[src/rtl/atomrvcore_hazard_ctrl.sv]
`default_nettype none
// ============================================================================
//  Module   : atomrvcore_hazard_ctrl
//  Brief    : Hazard controller for the atomRVCORE five-stage pipeline.
//             Generates ALU forwarding selects, load-use stalls, memory-wait
//             freezes and post-redirect decode flushes, and keeps saturating
//             stall / redirect performance counters.
//  Revision : 1.0  initial release
// ============================================================================
module atomrvcore_hazard_ctrl #(
   parameter int REG_ADRESS_WIDTH = 5,
   parameter int FLUSH_CYCLES     = 2,
   parameter int CNT_WIDTH        = 16
) (
   input  logic                        clk_i,
   input  logic                        rst_i,
   input  logic [REG_ADRESS_WIDTH-1:0] RS1_d_i,
   input  logic [REG_ADRESS_WIDTH-1:0] RS2_d_i,
   input  logic [REG_ADRESS_WIDTH-1:0] RS1_e_i,
   input  logic [REG_ADRESS_WIDTH-1:0] RS2_e_i,
   input  logic [REG_ADRESS_WIDTH-1:0] RD_e_i,
   input  logic                        RWR_EN_e_i,
   input  logic                        DR_EN_e_i,
   input  logic [REG_ADRESS_WIDTH-1:0] RD_m_i,
   input  logic                        RWR_EN_m_i,
   input  logic [REG_ADRESS_WIDTH-1:0] RD_wb_i,
   input  logic                        RWR_EN_wb_i,
   input  logic                        redirect_i,
   input  logic                        mem_busy_i,
   output logic [1:0]                  fwd1_o,
   output logic [1:0]                  fwd2_o,
   output logic                        stall_f_o,
   output logic                        stall_d_o,
   output logic                        stall_e_o,
   output logic                        stall_m_o,
   output logic                        bubble_e_o,
   output logic                        flush_d_o,
   output logic [1:0]                  state_o,
   output logic [CNT_WIDTH-1:0]        stall_cycles_o,
   output logic [CNT_WIDTH-1:0]        redirect_count_o
);

   typedef enum logic [1:0] {
      ST_RUN      = 2'd0,
      ST_MEM_WAIT = 2'd1,
      ST_FLUSH    = 2'd2
   } state_t;

   // Remaining wrong-path slots after the redirect cycle itself.
   localparam logic [2:0] CNT_RELOAD = 3'(FLUSH_CYCLES - 1);
   localparam logic [REG_ADRESS_WIDTH-1:0] REG_X0 = '0;

   state_t                state_q, state_d;
   logic [2:0]            cnt_q, cnt_d;
   logic                  pend_q, pend_d;
   logic [CNT_WIDTH-1:0]  stall_cnt_q;
   logic [CNT_WIDTH-1:0]  redir_cnt_q;

   logic                  load_use;
   logic                  redir_take;
   logic                  redir_merged;

   assign load_use = DR_EN_e_i && RWR_EN_e_i && (RD_e_i != REG_X0) &&
                     ((RD_e_i == RS1_d_i) || (RD_e_i == RS2_d_i));

   // A redirect deferred by a memory wait merges with a fresh one.
   assign redir_merged = pend_q | redirect_i;

   // Operand forwarding: memory stage beats writeback, x0 never forwards.
   always_comb begin
      fwd1_o = 2'b00;
      fwd2_o = 2'b00;
      if (!rst_i) begin
         if (RWR_EN_m_i && (RD_m_i != REG_X0) && (RD_m_i == RS1_e_i))
            fwd1_o = 2'b01;
         else if (RWR_EN_wb_i && (RD_wb_i != REG_X0) && (RD_wb_i == RS1_e_i))
            fwd1_o = 2'b10;
         if (RWR_EN_m_i && (RD_m_i != REG_X0) && (RD_m_i == RS2_e_i))
            fwd2_o = 2'b01;
         else if (RWR_EN_wb_i && (RD_wb_i != REG_X0) && (RD_wb_i == RS2_e_i))
            fwd2_o = 2'b10;
      end
   end

   // Next-state and control outputs for the sequencing FSM.
   always_comb begin
      state_d    = state_q;
      cnt_d      = cnt_q;
      pend_d     = pend_q;
      stall_f_o  = 1'b0;
      stall_d_o  = 1'b0;
      stall_e_o  = 1'b0;
      stall_m_o  = 1'b0;
      bubble_e_o = 1'b0;
      flush_d_o  = 1'b0;
      redir_take = 1'b0;

      case (state_q)
         ST_RUN: begin
            if (mem_busy_i) begin
               {stall_f_o, stall_d_o, stall_e_o, stall_m_o} = 4'b1111;
               pend_d  = redirect_i;
               state_d = ST_MEM_WAIT;
            end else if (redirect_i) begin
               flush_d_o  = 1'b1;
               bubble_e_o = 1'b1;
               redir_take = 1'b1;
               if (FLUSH_CYCLES > 1) begin
                  state_d = ST_FLUSH;
                  cnt_d   = CNT_RELOAD;
               end
            end else if (load_use) begin
               stall_f_o  = 1'b1;
               stall_d_o  = 1'b1;
               bubble_e_o = 1'b1;
            end
         end

         ST_MEM_WAIT: begin
            if (mem_busy_i) begin
               {stall_f_o, stall_d_o, stall_e_o, stall_m_o} = 4'b1111;
               pend_d = redir_merged;
            end else begin
               pend_d  = 1'b0;
               state_d = ST_RUN;
               if (redir_merged) begin
                  flush_d_o  = 1'b1;
                  bubble_e_o = 1'b1;
                  redir_take = 1'b1;
                  if (FLUSH_CYCLES > 1) begin
                     state_d = ST_FLUSH;
                     cnt_d   = CNT_RELOAD;
                  end
               end else if (load_use) begin
                  stall_f_o  = 1'b1;
                  stall_d_o  = 1'b1;
                  bubble_e_o = 1'b1;
               end
            end
         end

         ST_FLUSH: begin
            if (mem_busy_i) begin
               // Freeze wins; the outstanding flush slots are abandoned and
               // any redirect seen now is replayed once memory is free.
               {stall_f_o, stall_d_o, stall_e_o, stall_m_o} = 4'b1111;
               pend_d  = redirect_i;
               cnt_d   = 3'd0;
               state_d = ST_MEM_WAIT;
            end else if (redirect_i) begin
               flush_d_o  = 1'b1;
               bubble_e_o = 1'b1;
               redir_take = 1'b1;
               cnt_d      = CNT_RELOAD;
            end else begin
               flush_d_o = 1'b1;
               cnt_d     = cnt_q - 3'd1;
               if (cnt_q == 3'd1)
                  state_d = ST_RUN;
            end
         end

         default: begin
            state_d = ST_RUN;
            cnt_d   = 3'd0;
            pend_d  = 1'b0;
         end
      endcase

      // Reset squashes decode and execute and drops every stall.
      if (rst_i) begin
         stall_f_o  = 1'b0;
         stall_d_o  = 1'b0;
         stall_e_o  = 1'b0;
         stall_m_o  = 1'b0;
         bubble_e_o = 1'b1;
         flush_d_o  = 1'b1;
         redir_take = 1'b0;
      end
   end

   // State register, flush down-counter, deferred redirect and perf counters.
   always_ff @(posedge clk_i) begin
      if (rst_i) begin
         state_q     <= ST_RUN;
         cnt_q       <= 3'd0;
         pend_q      <= 1'b0;
         stall_cnt_q <= '0;
         redir_cnt_q <= '0;
      end else begin
         state_q <= state_d;
         cnt_q   <= cnt_d;
         pend_q  <= pend_d;
         if (stall_f_o && !(&stall_cnt_q))
            stall_cnt_q <= stall_cnt_q + 1'b1;
         if (redir_take && !(&redir_cnt_q))
            redir_cnt_q <= redir_cnt_q + 1'b1;
      end
   end

   assign state_o          = state_q;
   assign stall_cycles_o   = stall_cnt_q;
   assign redirect_count_o = redir_cnt_q;

endmodule
`default_nettype wire
[config.mk]
export PLATFORM = ihp-sg13g2
export DESIGN_NAME = atomrvcore_hazard_ctrl
export DESIGN_NICKNAME = d
export VERILOG_FILES = /design/src/rtl/atomrvcore_hazard_ctrl.sv
export SDC_FILE = /design/constraint.sdc
export NUM_CORES = 1
export LEC_CHECK = 0
export BUFFER_PORTS_ARGS = -buffer_cell sg13g2_buf_2
export CORE_AREA = 20 20 155 158
export DETAILED_ROUTE_END_ITERATION = 12
export DIE_AREA = 0 0 175 178
export GPL_TIMING_DRIVEN = 0
export HOLD_SLACK_MARGIN = 0.12
export PLACE_DENSITY_LB_ADDON = 0.05
export SYNTH_ARGS = -nofsm -noshare
export SYNTH_HDL_FRONTEND = slang
export SYNTH_SLANG_ARGS = --single-unit
[constraint.sdc]
create_clock -name clk_i -period 1.8 [get_ports clk_i]
set_input_delay 0.18 -clock clk_i [delete_from_list [all_inputs] [get_ports clk_i]]
set_output_delay 0.18 -clock clk_i [all_outputs]
set_load 0.02 [all_outputs]
-- After elaboration in Yosys (flattened, before gate mapping)
Cells that the tools add are included.
Widths: inputs -> output; s select.
- register bits: 38
- bits in latches: 0
- bits in writable memories: 0
- ROM bits: 0
- input port bits: 43
- output and inout bits: 44
- logic and storage cells: 99
- memories kept: 0
- add/subtract/negate cells: 3
- multiply operators: 0
- divide/modulo/power cells: 0
- order comparisons: 0
- equality and inequality tests: 17
- shift-type cells: 0
- mux-type cells: 49
- bitwise operators: 1
- reductions and logical operators: 24
- operator list (kind ; count):
    $add 16x1->16 const B ; 2
    $reduce_and 16->1 ; 2
    $eq 5x5->1 ; 6
    $mux 2 ; 13
    $mux 1 ; 23
    $mux 3 ; 6
    $reduce_bool 5->1 ; 3
    $logic_and 1x1->1 ; 11
    $ne 3x3->1 const B ; 3
    $pmux 1 s3 ; 3
    $pmux 3 s3 ; 1
    $ne 2x2->1 const B ; 4
    $reduce_and 4->1 ; 2
    $pmux 2 s3 ; 1
    $pmux 1 s2 ; 2
    $eq 3x1->1 const B ; 1
    $reduce_or 3->1 ; 1
    $sub 3x1->3 const B ; 1
    $eq 2x1->1 const B ; 1
    $eq 2x2->1 const B ; 1
    $logic_not 1->1 ; 2
    $logic_not 2->1 ; 1
    $ne 2x1->1 const B ; 1
    $reduce_or 2->1 ; 1
    2 further kinds ; 2

-- Logic depth before layout (Yosys ltp)
Gate-level depths: netlist (run 1).
- depth after elaboration: 9
- mapped depth: 8
- mapped depth without buffers: 6

-- Worst setup path before layout (run 1)
No wires, ideal clock.
- path kind: register to register
- start point: register stall_cnt_q[2] (netlist: stall_cycles_o[2])
- end point: register stall_cnt_q[12] (netlist: stall_cycles_o[12])
- setup time: 0.125 ns
- arrival time: 1.242 ns
- required time: 1.675 ns
- slack: 0.434 ns
- cell stages (with the launch flop): 8
- path buffers: 1
- period minus slack after synthesis: 1.366 ns
- path through: dfrbpq_1 -> nand4_1 -> nor3_2 -> nand3_1 -> buf_4 -> and4_1 -> a21o_1 -> a21oi_2
- longest elaborated chain between the ends: 3
- elaborated cells between the ends (all ways): 4
- classes of those cells: add/sub (1); reduce/logical (3)
- ends and longest elaborated chain (what ; RTL line ; text):
    from (decl) ; 56 ; logic [CNT_WIDTH-1:0] stall_cnt_q;
    from (signal assigned) ; 195 ; stall_cnt_q <= stall_cnt_q + 1'b1;
    branches (longest 3 deep; another with $add 16x1->16) ; n/a ;
Several ways; the timed one is not identified.
A chain may end at the register's enable or synchronous reset.

-- Worst setup path after layout (run 1)
- start point: register state_q[1] (netlist: state_o[1])
- end point: output port stall_f_o
- longest elaborated chain between the ends: 3
- elaborated cells between the ends (all ways): 5
- classes of those cells: eq/ne (2); mux (2); reduce/logical (1)
- ends and longest elaborated chain (what ; RTL line ; text):
    from (decl) ; 53 ; state_t state_q, state_d;
    from (signal assigned) ; 191 ; state_q <= state_d;
    $eq 2x2->1, or another cell as far along ; 98 ; case (state_q)
    $pmux 1 s3 * ; 98 ;
    $mux 1 * ; 171 ; if (rst_i) begin
    to (decl) ; 32 ; output logic stall_f_o,
Mark *: on every way between the ends. The rest lies on a longest branch, timed or not.

==> summary.md, run 1 <==
| Metric | Value |
|---|---|
| Setup Skew | 0.00557 ns |
| WP data arrival | 1.46 ns |
| Vias after detailed routing | 2275 |
| Post-synthesis mux area share | 2.87% |
| Post-synthesis xor/xnor area fraction | 14.4% |
| Core area | 0.0178 mm^2 |
| Simple-gate share of the synthesized area | 26.9% |
| Synth Cell Area | 0.00443 mm^2 |
| CTS max path bufs | 2 |
| Placed cells | 419 |
| Max-slew violations | 0 |
| Complex-gate fraction of the synthesized area | 9.59% |
| Largest family of logic cells by synthesized area | simple AND/OR/NAND/NOR gates |
| Yosys warnings | 1 |
| Post-route DRC | 0 |
| Tapcells | 0 |
| Vias per cell | 5.23 |
| Crit path time final | 1.64 ns |
| Maxcap violations | 0 |
| Leak Pwr | 761 nW |
| Crit path top cell by count | buf_8 |
| Hold Crit Start | rst_i |
| Slew margin rel. | 87.4% |
| RSZ-0062 raised after global routing | false |
| Iteration-0 DRC Markers | 59 |
| Syn_area_per_cell | 15.5 um^2 |
| Crit share post-route | 91.3% |
| DR pass1 iterations | 4 |
| Clk root buf | buf_4 |
| Critical Path Start | state_o[1] |
| Clk pin slew, worst setup/hold paths | 0.04 ns |
| Fill cell total of the finished layout | 1235 |
| Overflow after GRT | 0 |
| CP startpoint kind | flip-flop |
| Setup Total Neg Slack | 0 ns |
| I/O pins | 87 |
| Antenna-violating nets left | 0 |
| Crit-path max FO | 8 |
| Area Growth Syn to Fin | 31.0% |
| # diodes | 0 |
| Max-fanout violation count | 0 |
| Required @ worst endpoint | 1.62 ns |
| Non-Filler Instances | 435 |
| CTS Buf Count | 9 |
| Critical setup path kind | flip-flop to output pin |
| CP Cell Sequence | buf_4, nand3b_1, a21oi_2, nand3b_1, o21ai_1, buf_2, buf_8, buf_8, buf_8, buf_1, buf_2 |
| Pwr Total | 1.76 mW |
| Post-layout util | 32.6% |
| Max Clk Rate | 609 MHz |
| Post-synthesis sequential area ratio | 42.1% |
| R2r startpoint | stall_cycles_o[0] |
| Vias in the first global route | 2442 |
| Final wirelength | 11000 um |
| Slowest-stage cell, CP | dfrbpq_1 |
| Total die area | 0.0312 mm^2 |
| TritonCTS clock tree | built |
| Hold Buf Count CTS | 0 |
| Die Ht | 178 um |
| Antenna violations before repair | 0 |
| Slew @ Worst Pin | 0.316 ns |
| R2r setup slk | 0.23 ns |
| Status | complete, no violations |
| Clock latency on the worst-skew pair | 0.23 ns |
| #FFs+latches synth | 38 |
| Cell Rows | 35 |
| GRT Resource Usage Total | 4.95% |
| Detail Placement HPWL | 9060 um |
| Final setup viols | 0 |
| VDD IR max | 0.00206 V |
| IO Port Bufs | 86 |
| Routability Congestion | 0.494 |
| H-tree depth | 3 |
| Die width | 175 um |
| Worst hold-check path type | input pin to flip-flop |
| DR WL/cell | 25.3 um |
| Worst Setup End Kind | output pin |
| Placed instance area | 0.00555 mm^2 |
| Final #Nets | 478 |
| Final hold vios | 0 |
| Mapped Cells | 285 |
| Area of the multi-input gates | 0.00239 mm^2 |
| Sequential cell area | 0.00186 mm^2 |
| Share of layout cells above drive strength 1 | 25.1% |
| Initial Util | 24.9% |
| Total clock sinks | 38 |
| Fin area | 0.00580 mm^2 |
| Slowest stage delay, CP | 0.19 ns |
| Global-route wire length before repair | 16900 um |
| Pwr/cell area | 303 mW/mm^2 |
| Pin count of the biggest net entering global routing | 9 |
| Synth unique cells | 30 |
-- state kept, by name, summed over array words and instances (netlist names) --
name / cells
stall_cycles_o: 16
redirect_count_o: 16
pend_q: 1
cnt_q: 3
state_o: 2
-- metal layers --
| layer | global-route usage, % | wire length [um] | vias up |
|---|---|---|---|
| Metal1 | - | - | 1279 |
| Metal2 | 13.3 | 6530 | 974 |
| Metal3 | 7.27 | 4300 | 22 |
| Metal4 | 0 | 157 | 0 |
| Metal5 | 0 | 0 | - |
-- cell families after synthesis --
group	after synthesis
and+or+nand+nor	128
xor gates and xnor gates	44
AOI/OAI and AO/OA	40
DFF	38
buffers and inverters	27
muxes	7
other	1
-- synthesized netlist by cell type, drive strengths merged --
master | count | area (um^2)
a21oi | 17 | 165
mux2 | 7 | 127
and3 | 4 | 50.8
inv | 16 | 87.1
or4 | 2 | 29.0
and2 | 2 | 18.1
a22oi | 3 | 32.5
o21ai | 8 | 72.6
nand3 | 20 | 181
tiehi | 1 | 7.26
nand2b | 6 | 54.4
xor2 | 32 | 464
nand4 | 7 | 76.2
dfrbpq | 38 | 1860
buf | 11 | 88.9
nor2b | 6 | 54.4
xnor2 | 12 | 174
nand2 | 16 | 116
a221oi | 1 | 14.5
nor2 | 34 | 247
nand3b | 3 | 38.1
nor4 | 10 | 109
nor3 | 10 | 98.0
and4 | 8 | 118
a21o | 11 | 140
-- power breakdown --
group | total (mW) | switching [mW] | internal, mW
sequential | 1.16 | 0.00896 | 1.15
clock | 0.404 | 0.216 | 0.187
combinational | 0.190 | 0.102 | 0.0882
-- through the flow --
| stage | setup WS [ns] | hold slack, ns |
|---|---|---|
| 3_3_place_gp | 0.0851 | 0.305 |
| 4_1_cts | 0.0215 | 0.129 |
| 3_5_place_dp | -0.132 | 0.304 |
| 2_1_floorplan | 0.434 | 0.284 |
| 5_1_grt | 0.00498 | 0.145 |
| 6_report | 0.157 | 0.145 |
-- timing repair --
action | 4_1_cts | 5_1_grt
hold endpoints to repair | 0 | 0
endpoints found under the setup margin | 11 | 5
gates resized for setup | 11 | 3
pin swaps | 1 | 2
setup buffers | 2 | 3
-- final timing paths --
| kind | end | cells after the start |
|---|---|---|
| worst max-delay path | stall_f_o | 11 |
| worst min-delay path | state_o[1] | 4 |
| worst max register to register | stall_cycles_o[12] | 10 |
| worst min register to register | redirect_count_o[15] | 2 |
-- critical path: cells and delay by family, from the launching register on --
kind	cells	cell delay (ns)
and+or+nand+nor	2	0.21
DFF	1	0.19
AOI/OAI and AO/OA	2	0.22
buffers and inverters	7	0.61
-- placed cells by master (no fill, tap or decap), drive strengths merged, types with 10 or more instances in the layout --
master,n
a21oi,17
a21o,11
inv,18
nor2,34
buf,122
dfrbpq,38
xnor2,12
nor4,10
nand2,16
nand3,20
nor3,10
xor2,32
tiehi,38
-- area by class of cell --
class / instances / share of cell area (%)
plain buffers: 11 / 1.85
repair buffers: 102 / 16.2
tie cells: 38 / 4.76
multi-input cells: 219 / 41.1
clock inverters: 2 / 0.188
clock buffers: 9 / 2.25
inverters: 16 / 1.50
flip-flops and latches: 38 / 32.1
Note: power is estimated with default switching activity, not from simulation.
==> run 2, diff against run 1 <==
--- a/config.mk
+++ b/config.mk
@@ -6,12 +6,12 @@
 export NUM_CORES = 1
 export LEC_CHECK = 0
 export BUFFER_PORTS_ARGS = -buffer_cell sg13g2_buf_2
-export CORE_AREA = 20 20 155 158
+export CAP_MARGIN = 25
+export CORE_AREA = 25 25 160 163
 export DETAILED_ROUTE_END_ITERATION = 12
-export DIE_AREA = 0 0 175 178
+export DIE_AREA = 0 0 185 188
 export GPL_TIMING_DRIVEN = 0
 export HOLD_SLACK_MARGIN = 0.12
-export PLACE_DENSITY_LB_ADDON = 0.05
 export SYNTH_ARGS = -nofsm -noshare
 export SYNTH_HDL_FRONTEND = slang
 export SYNTH_SLANG_ARGS = --single-unit
==> run 2 against run 1 <==
Against the previous run:
- non-clock buffer count fell by 1
- first-iteration DRC count grew 110%
- flip-flop and latch count did not move
- sequential share of layout area about the same
==> summary.md, run 2 (synthesis gave the netlist of run 1 again) <==
| Metric | Value |
|---|---|
| DR pass1 iterations | 4 (unchanged) |
| RSZ-0062 raised after global routing | false (unchanged) |
| CP startpoint kind | flip-flop (unchanged) |
| Clk pin slew, worst setup/hold paths | 0.04 ns (about the same) |
| R2r setup slk | 0.24 ns (was 0.23 ns) |
| Maxcap violations | 0 (unchanged) |
| WHS | 0.147 ns (was 0.145 ns) |
| GRT Resource Usage Total | 4.30% (was 4.95%) |
| Die Ht | 188 um (was 178 um) |
| Max-fanout violation count | 0 (unchanged) |
| Crit path time final | 1.64 ns (about the same) |
| Worst hold-check path type | input pin to flip-flop (unchanged) |
| TritonCTS clock tree | built (unchanged) |
| Post-layout util | 31.7% (was 32.6%) |
| CTS Buf Count | 9 (unchanged) |
| DR top layer | Metal4 (unchanged) |
| Detail Placement HPWL | 9400 um (was 9060 um) |
| Hold Buf Count CTS | 0 (unchanged) |
| Worst Setup End Kind | output pin (unchanged) |
| VDD IR max | 0.00286 V (was 0.00206 V) |
| Pwr Total | 1.74 mW (was 1.76 mW) |
| Final wirelength | 11100 um (was 11000 um) |
| Routability Congestion | 0.548 (was 0.494) |
| Vias in the first global route | 2330 (was 2442) |
| Total die area | 0.0348 mm^2 (was 0.0312 mm^2) |
| Slew margin rel. | 87.4% (about the same) |
| Required @ worst endpoint | 1.62 ns (about the same) |
| CTS max path bufs | 2 (unchanged) |
| Routed Metal4 length | 157 um (unchanged) |
| Area Growth Syn to Fin | 31.0% (unchanged) |
| Total clock sinks | 38 (unchanged) |
| Capturing point of the worst reg2reg path | stall_cycles_o[14] (was stall_cycles_o[12]) |
| Critical setup path kind | flip-flop to output pin (unchanged) |
| Initial Util | 24.2% (was 24.9%) |
| Final hold vios | 0 (unchanged) |
| I/O pins | 87 (unchanged) |
| Hold Crit Start | rst_i (unchanged) |
| Pwr/cell area | 300 mW/mm^2 (was 303 mW/mm^2) |
| Status | complete, no violations (unchanged) |
| Wl on Metal2 | 6350 um (was 6530 um) |
| # diodes | 0 (unchanged) |
| Post-route DRC | 0 (unchanged) |
| Overflow after GRT | 0 (unchanged) |
| Tapcells | 0 (unchanged) |
| Non-Filler Instances | 434 (was 435) |
| R2r startpoint | state_o[1] (was stall_cycles_o[0]) |
| Hold path cells | 4 (unchanged) |
| Placed cells | 419 (unchanged) |
| Final #Nets | 477 (was 478) |
| Max-slew violations | 0 (unchanged) |
| Setup Skew | 0.00595 ns (was 0.00557 ns) |
| H-tree depth | 3 (unchanged) |
| Final setup viols | 0 (unchanged) |
| Share of layout cells above drive strength 1 | 25.3% (was 25.1%) |
| Vias per cell | 5.32 (was 5.23) |
| R2r worst-path depth | 11 (was 10) |
| Max Clk Rate | 608 MHz (was 609 MHz) |
| Most frequent cells in the layout | buf_2 (89), tiehi (38), dfrbpq_1 (37) (was buf_2 (90), dfrbpq_1 (38), tiehi (38)) |
| Leak Pwr | 798 nW (was 761 nW) |
| Vias after detailed routing | 2307 (was 2275) |
| Global-route wire length before repair | 16500 um (was 16900 um) |
| Clk root buf | buf_4 (unchanged) |
| Die width | 185 um (was 175 um) |
| Crit share post-route | 91.3% (about the same) |
| Most common cell after layout, fill and taps aside | buf_2 (unchanged) |
| Crit-path max FO | 8 (unchanged) |
| Antenna-violating nets left | 0 (unchanged) |
| Worst Hold End | state_o[1] (unchanged) |
| WP data arrival | 1.46 ns (about the same) |
| Clock latency on the worst-skew pair | 0.23 ns (about the same) |
| Cell Rows | 36 (was 35) |
| Slew @ Worst Pin | 0.315 ns (was 0.316 ns) |
| IO Port Bufs | 86 (unchanged) |
| Iteration-0 DRC Markers | 121 (was 59) |
| Antenna violations before repair | 0 (unchanged) |
| Pin count of the biggest net entering global routing | 9 (unchanged) |
| Core area | 0.0183 mm^2 (was 0.0178 mm^2) |
| DR WL/cell | 25.6 um (was 25.3 um) |
| WL Metal3 | 4590 um (was 4300 um) |
run 2: changes by cell type in the layout (fill, tap and decap cells not counted):
cell and change:
buf_2 -1, buf_4 +1, dfrbpq_2 +1, dfrbpq_1 -1
buf_1 -1
run 2: stage by stage:
stage | cell area (um^2) | setup slack, ns | setup TNS (ns)
after detailed placement | 5550 | -0.138 | -0.875
after global placement | 5470 | 0.201 | 0
final | 5800 | 0.156 | 0
after floorplan | 4690 | 0.434 | 0
after CTS | 5760 | 0.0227 | 0
after global routing | 5800 | 0.0115 | 0
run 2: worst max-delay path by stage:
stage | slack, ns | endpoint | from
finish | 0.16 | stall_f_o | state_o[1]
floorplan | 0.43 | stall_cycles_o[12] | stall_cycles_o[2]
detailed placement | -0.14 | stall_f_o | rst_i
CTS | 0.02 | stall_f_o | state_o[1]
global placement | 0.20 | stall_f_o | RD_e_i[3]
global route | 0.01 | stall_f_o | state_o[1]
run 2: timing repair:
item                                    4_1_cts  5_1_grt
pin swaps                                     1        2
gates resized for setup                      11        4
setup buffers                                 2        2
endpoints found under the setup margin       10        4
endpoints found under the hold margin         0        0
run 2: power breakdown:
| part | switching [mW] | internal [mW] |
|---|---|---|
| sequential | 0.00838 | 1.15 |
| clock | 0.199 | 0.187 |
| combinational | 0.104 | 0.0882 |
| total | 0.312 | 1.43 |
run 2: final cells by class:
| cell class | count | area (um^2) |
|---|---|---|
| Fill cell | 1257 | 12500 |
| Multi-Input combinational cell | 219 | 2390 |
| Sequential cell | 38 | 1860 |
| Timing Repair Buffer | 101 | 938 |
| Tie cell | 38 | 276 |
| Clock buffer | 9 | 131 |
| Buffer | 11 | 107 |
| Inverter | 16 | 87.1 |
| Clock inverter | 2 | 10.9 |
run 2: routing by layer:
metal,track usage (%),vias up
Metal1,-,1278
Metal5,0,-
Metal3,6.59,32
Metal2,11.0,997
Metal4,0.0380,0
run 2: worst max-delay path, stage by stage (launching register included):
cell and delay [ns]:
dfrbpq_2 0.19, buf_4 0.09, nand3b_1 0.13, a21oi_2 0.08, nand3b_1 0.10, o21ai_1 0.12
buf_2 0.12, buf_8 0.08, buf_8 0.08, buf_8 0.08, buf_1 0.06, buf_2 0.09
==> run 3, diff against run 2 <==
--- a/config.mk
+++ b/config.mk
@@ -12,6 +12,7 @@
 export DIE_AREA = 0 0 185 188
 export GPL_TIMING_DRIVEN = 0
 export HOLD_SLACK_MARGIN = 0.12
+export MAX_ROUTING_LAYER = Metal4
 export SYNTH_ARGS = -nofsm -noshare
 export SYNTH_HDL_FRONTEND = slang
 export SYNTH_SLANG_ARGS = --single-unit
==> run 3 against run 2 <==
Against the previous run:
- clock power about the same
- combinational power about the same
- utilization unchanged
- first-iteration DRC count increased by 9.1%
- via count increased by 1.2%
- sequential share of layout area unchanged
- power about the same
- fmax about the same
- sequential power about the same
- global-route usage increased by 1.7 points
- critical path depth unchanged
- largest cell class unchanged
- largest power group unchanged
==> summary.md, run 3 (synthesis gave the netlist of run 1 again) <==
| Metric | Value |
|---|---|
| Antenna violations before repair | 0 (unchanged) |
| Post-layout util | 31.7% (unchanged) |
| H-tree depth | 3 (unchanged) |
| Internal power | 1.43 mW (about the same) |
| # diodes | 0 (unchanged) |
| Combinational fraction of design power | 11.1% (about the same) |
| Global-route wire length before repair | 16500 um (about the same) |
| Total die area | 0.0348 mm^2 (unchanged) |
| R2r startpoint | state_o[1] (unchanged) |
| Overflow after GRT | 0 (unchanged) |
| Slew margin rel. | 87.4% (about the same) |
| Clk pin slew, worst setup/hold paths | 0.05 ns (was 0.04 ns) |
| Vias per cell | 5.38 (was 5.32) |
| RSZ-0062 raised after global routing | false (unchanged) |
| IO Port Bufs | 86 (unchanged) |
| Most frequent cells in the layout | buf_2 (89), tiehi (38), dfrbpq_1 (37) (unchanged) |
| Setup Total Neg Slack | 0 ns (unchanged) |
| Area Growth Syn to Fin | 31.0% (unchanged) |
| Switching share of power | 18.0% (was 17.9%) |
| Pwr Total | 1.74 mW (about the same) |
| Post-route DRC | 0 (unchanged) |
| Slew @ Worst Pin | 0.317 ns (was 0.315 ns) |
| Net Sw Power | 0.314 mW (was 0.312 mW) |
| WP data arrival | 1.46 ns (about the same) |
| Tapcells | 0 (unchanged) |
| Crit path time final | 1.64 ns (about the same) |
| Critical Path Start | state_o[1] (unchanged) |
| Iteration-0 DRC Markers | 132 (was 121) |
| DR WL/cell | 25.6 um (about the same) |
| Total clock sinks | 38 (unchanged) |
| Max-fanout violation count | 0 (unchanged) |
| Core area | 0.0183 mm^2 (unchanged) |
| Die Ht | 188 um (unchanged) |
| Antenna-violating nets left | 0 (unchanged) |
| Sequential cell area | 0.00186 mm^2 (unchanged) |
| Max Clk Rate | 608 MHz (about the same) |
| Vias in the first global route | 2348 (was 2330) |
| Share of layout cells above drive strength 1 | 25.3% (unchanged) |
| Critical setup path kind | flip-flop to output pin (unchanged) |
| CP startpoint kind | flip-flop (unchanged) |
| Final #Nets | 477 (unchanged) |
| DR pass1 iterations | 4 (unchanged) |
| Crit-path max FO | 8 (unchanged) |
| Register share of total power | 66.7% (was 66.8%) |
| Worst hold-check path type | input pin to flip-flop (unchanged) |
| Most common cell after layout, fill and taps aside | buf_2 (unchanged) |
| VDD IR max | 0.00287 V (was 0.00286 V) |
| I/O pins | 87 (unchanged) |
| Fill cell total of the finished layout | 1257 (unchanged) |
| Status | complete, no violations (unchanged) |
| Final worst slack | 0.156 ns (about the same) |
| Initial Util | 24.2% (unchanged) |
| Clk root buf | buf_4 (unchanged) |
| Non-Filler Instances | 434 (unchanged) |
| Placed instance area | 0.00555 mm^2 (unchanged) |
| Place WS | -0.138 ns (unchanged) |
| Final setup viols | 0 (unchanged) |
| Max-slew violations | 0 (unchanged) |
| Crit share post-route | 91.3% (about the same) |
| Final hold vios | 0 (unchanged) |
| Clock latency on the worst-skew pair | 0.23 ns (about the same) |
| Final wirelength | 11100 um (about the same) |
| Worst Setup End Kind | output pin (unchanged) |
| Area of the multi-input gates | 0.00239 mm^2 (unchanged) |
| R2r worst-path depth | 11 (unchanged) |
| Setup Skew | 0.00631 ns (was 0.00595 ns) |
| Capturing point of the worst reg2reg path | stall_cycles_o[14] (unchanged) |
| Leak Pwr | 798 nW (unchanged) |
| Clock share of power | 22.3% (was 22.2%) |
| Fin area | 0.00580 mm^2 (unchanged) |
| Cell Rows | 36 (unchanged) |
| Vias after detailed routing | 2334 (was 2307) |
| Required @ worst endpoint | 1.62 ns (about the same) |
| R2r setup slk | 0.23 ns (was 0.24 ns) |
| TritonCTS clock tree | built (unchanged) |
| Routability Congestion | 0.682 (was 0.548) |
| Die width | 185 um (unchanged) |
| Detail Placement HPWL | 9400 um (unchanged) |
| WHS | 0.145 ns (was 0.147 ns) |
| Placed cells | 419 (unchanged) |
| Maxcap violations | 0 (unchanged) |
| GRT Resource Usage Total | 5.95% (was 4.30%) |
| Pin count of the biggest net entering global routing | 9 (unchanged) |
| CP Capture Point | stall_f_o (unchanged) |
| CTS max path bufs | 2 (unchanged) |
| CTS Buf Count | 9 (unchanged) |
| Pwr/cell area | 301 mW/mm^2 (was 300 mW/mm^2) |
-- run 3: cell counts in the layout (fill, tap and decap cells not counted) --
No cell type changed its count.
-- run 3: final cells by class --
type | count | share of cell area (%)
Multi-Input combinational cell | 219 | 41.1
Clock buffer | 9 | 2.25
Timing Repair Buffer | 101 | 16.2
Inverter | 16 | 1.50
Tie cell | 38 | 4.76
Sequential cell | 38 | 32.1
Clock inverter | 2 | 0.188
Buffer | 11 | 1.85
-- run 3: worst min path at each step --
stage / start / endpoint / slack (ns) / cells after the start
4_1_cts: rst_i / state_o[1] / 0.13 / 4
3_3_place_gp: redirect_count_o[15] / redirect_count_o[15] / 0.30 / 2
2_1_floorplan: mem_busy_i / state_o[0] / 0.28 / 2
3_5_place_dp: state_o[1] / cnt_q[0] / 0.29 / 1
6_report: rst_i / state_o[1] / 0.15 / 4
5_1_grt: rst_i / state_o[1] / 0.13 / 4
-- run 3: power by group through the flow --
stage | Combinational, mW | Clock (mW) | Sequential, mW
3_5_place_dp | 0.184 | 0 | 1.18
5_1_grt | 0.213 | 0.441 | 1.16
6_report | 0.193 | 0.388 | 1.16
3_3_place_gp | 0.172 | 0 | 1.18
4_1_cts | 0.191 | 0.409 | 1.16
2_1_floorplan | 0.0923 | 0 | 1.18
-- run 3: repair_timing --
action | 4_1_cts | 5_1_grt
pin swaps | 1 | 2
setup buffers | 2 | 2
setup endpoints to repair | 10 | 4
resized for setup | 11 | 4
hold buffers | 0 | 0
-- run 3: worst max-delay path, cell delays in order (launching register included) --
cell and delay (ns):
dfrbpq_2 0.19, buf_4 0.09, nand3b_1 0.13, a21oi_2 0.08
nand3b_1 0.10, o21ai_1 0.12, buf_2 0.12, buf_8 0.08
buf_8 0.08, buf_8 0.08, buf_1 0.06, buf_2 0.09
-- run 3: per-layer routing --
metal	vias to the layer above	global-route usage, %	wire length (um)
Metal4	0	0.0380	186
Metal2	1014	11.1	6310
Metal5	-	-	0
Metal1	1277	-	-
Metal3	43	6.59	4620
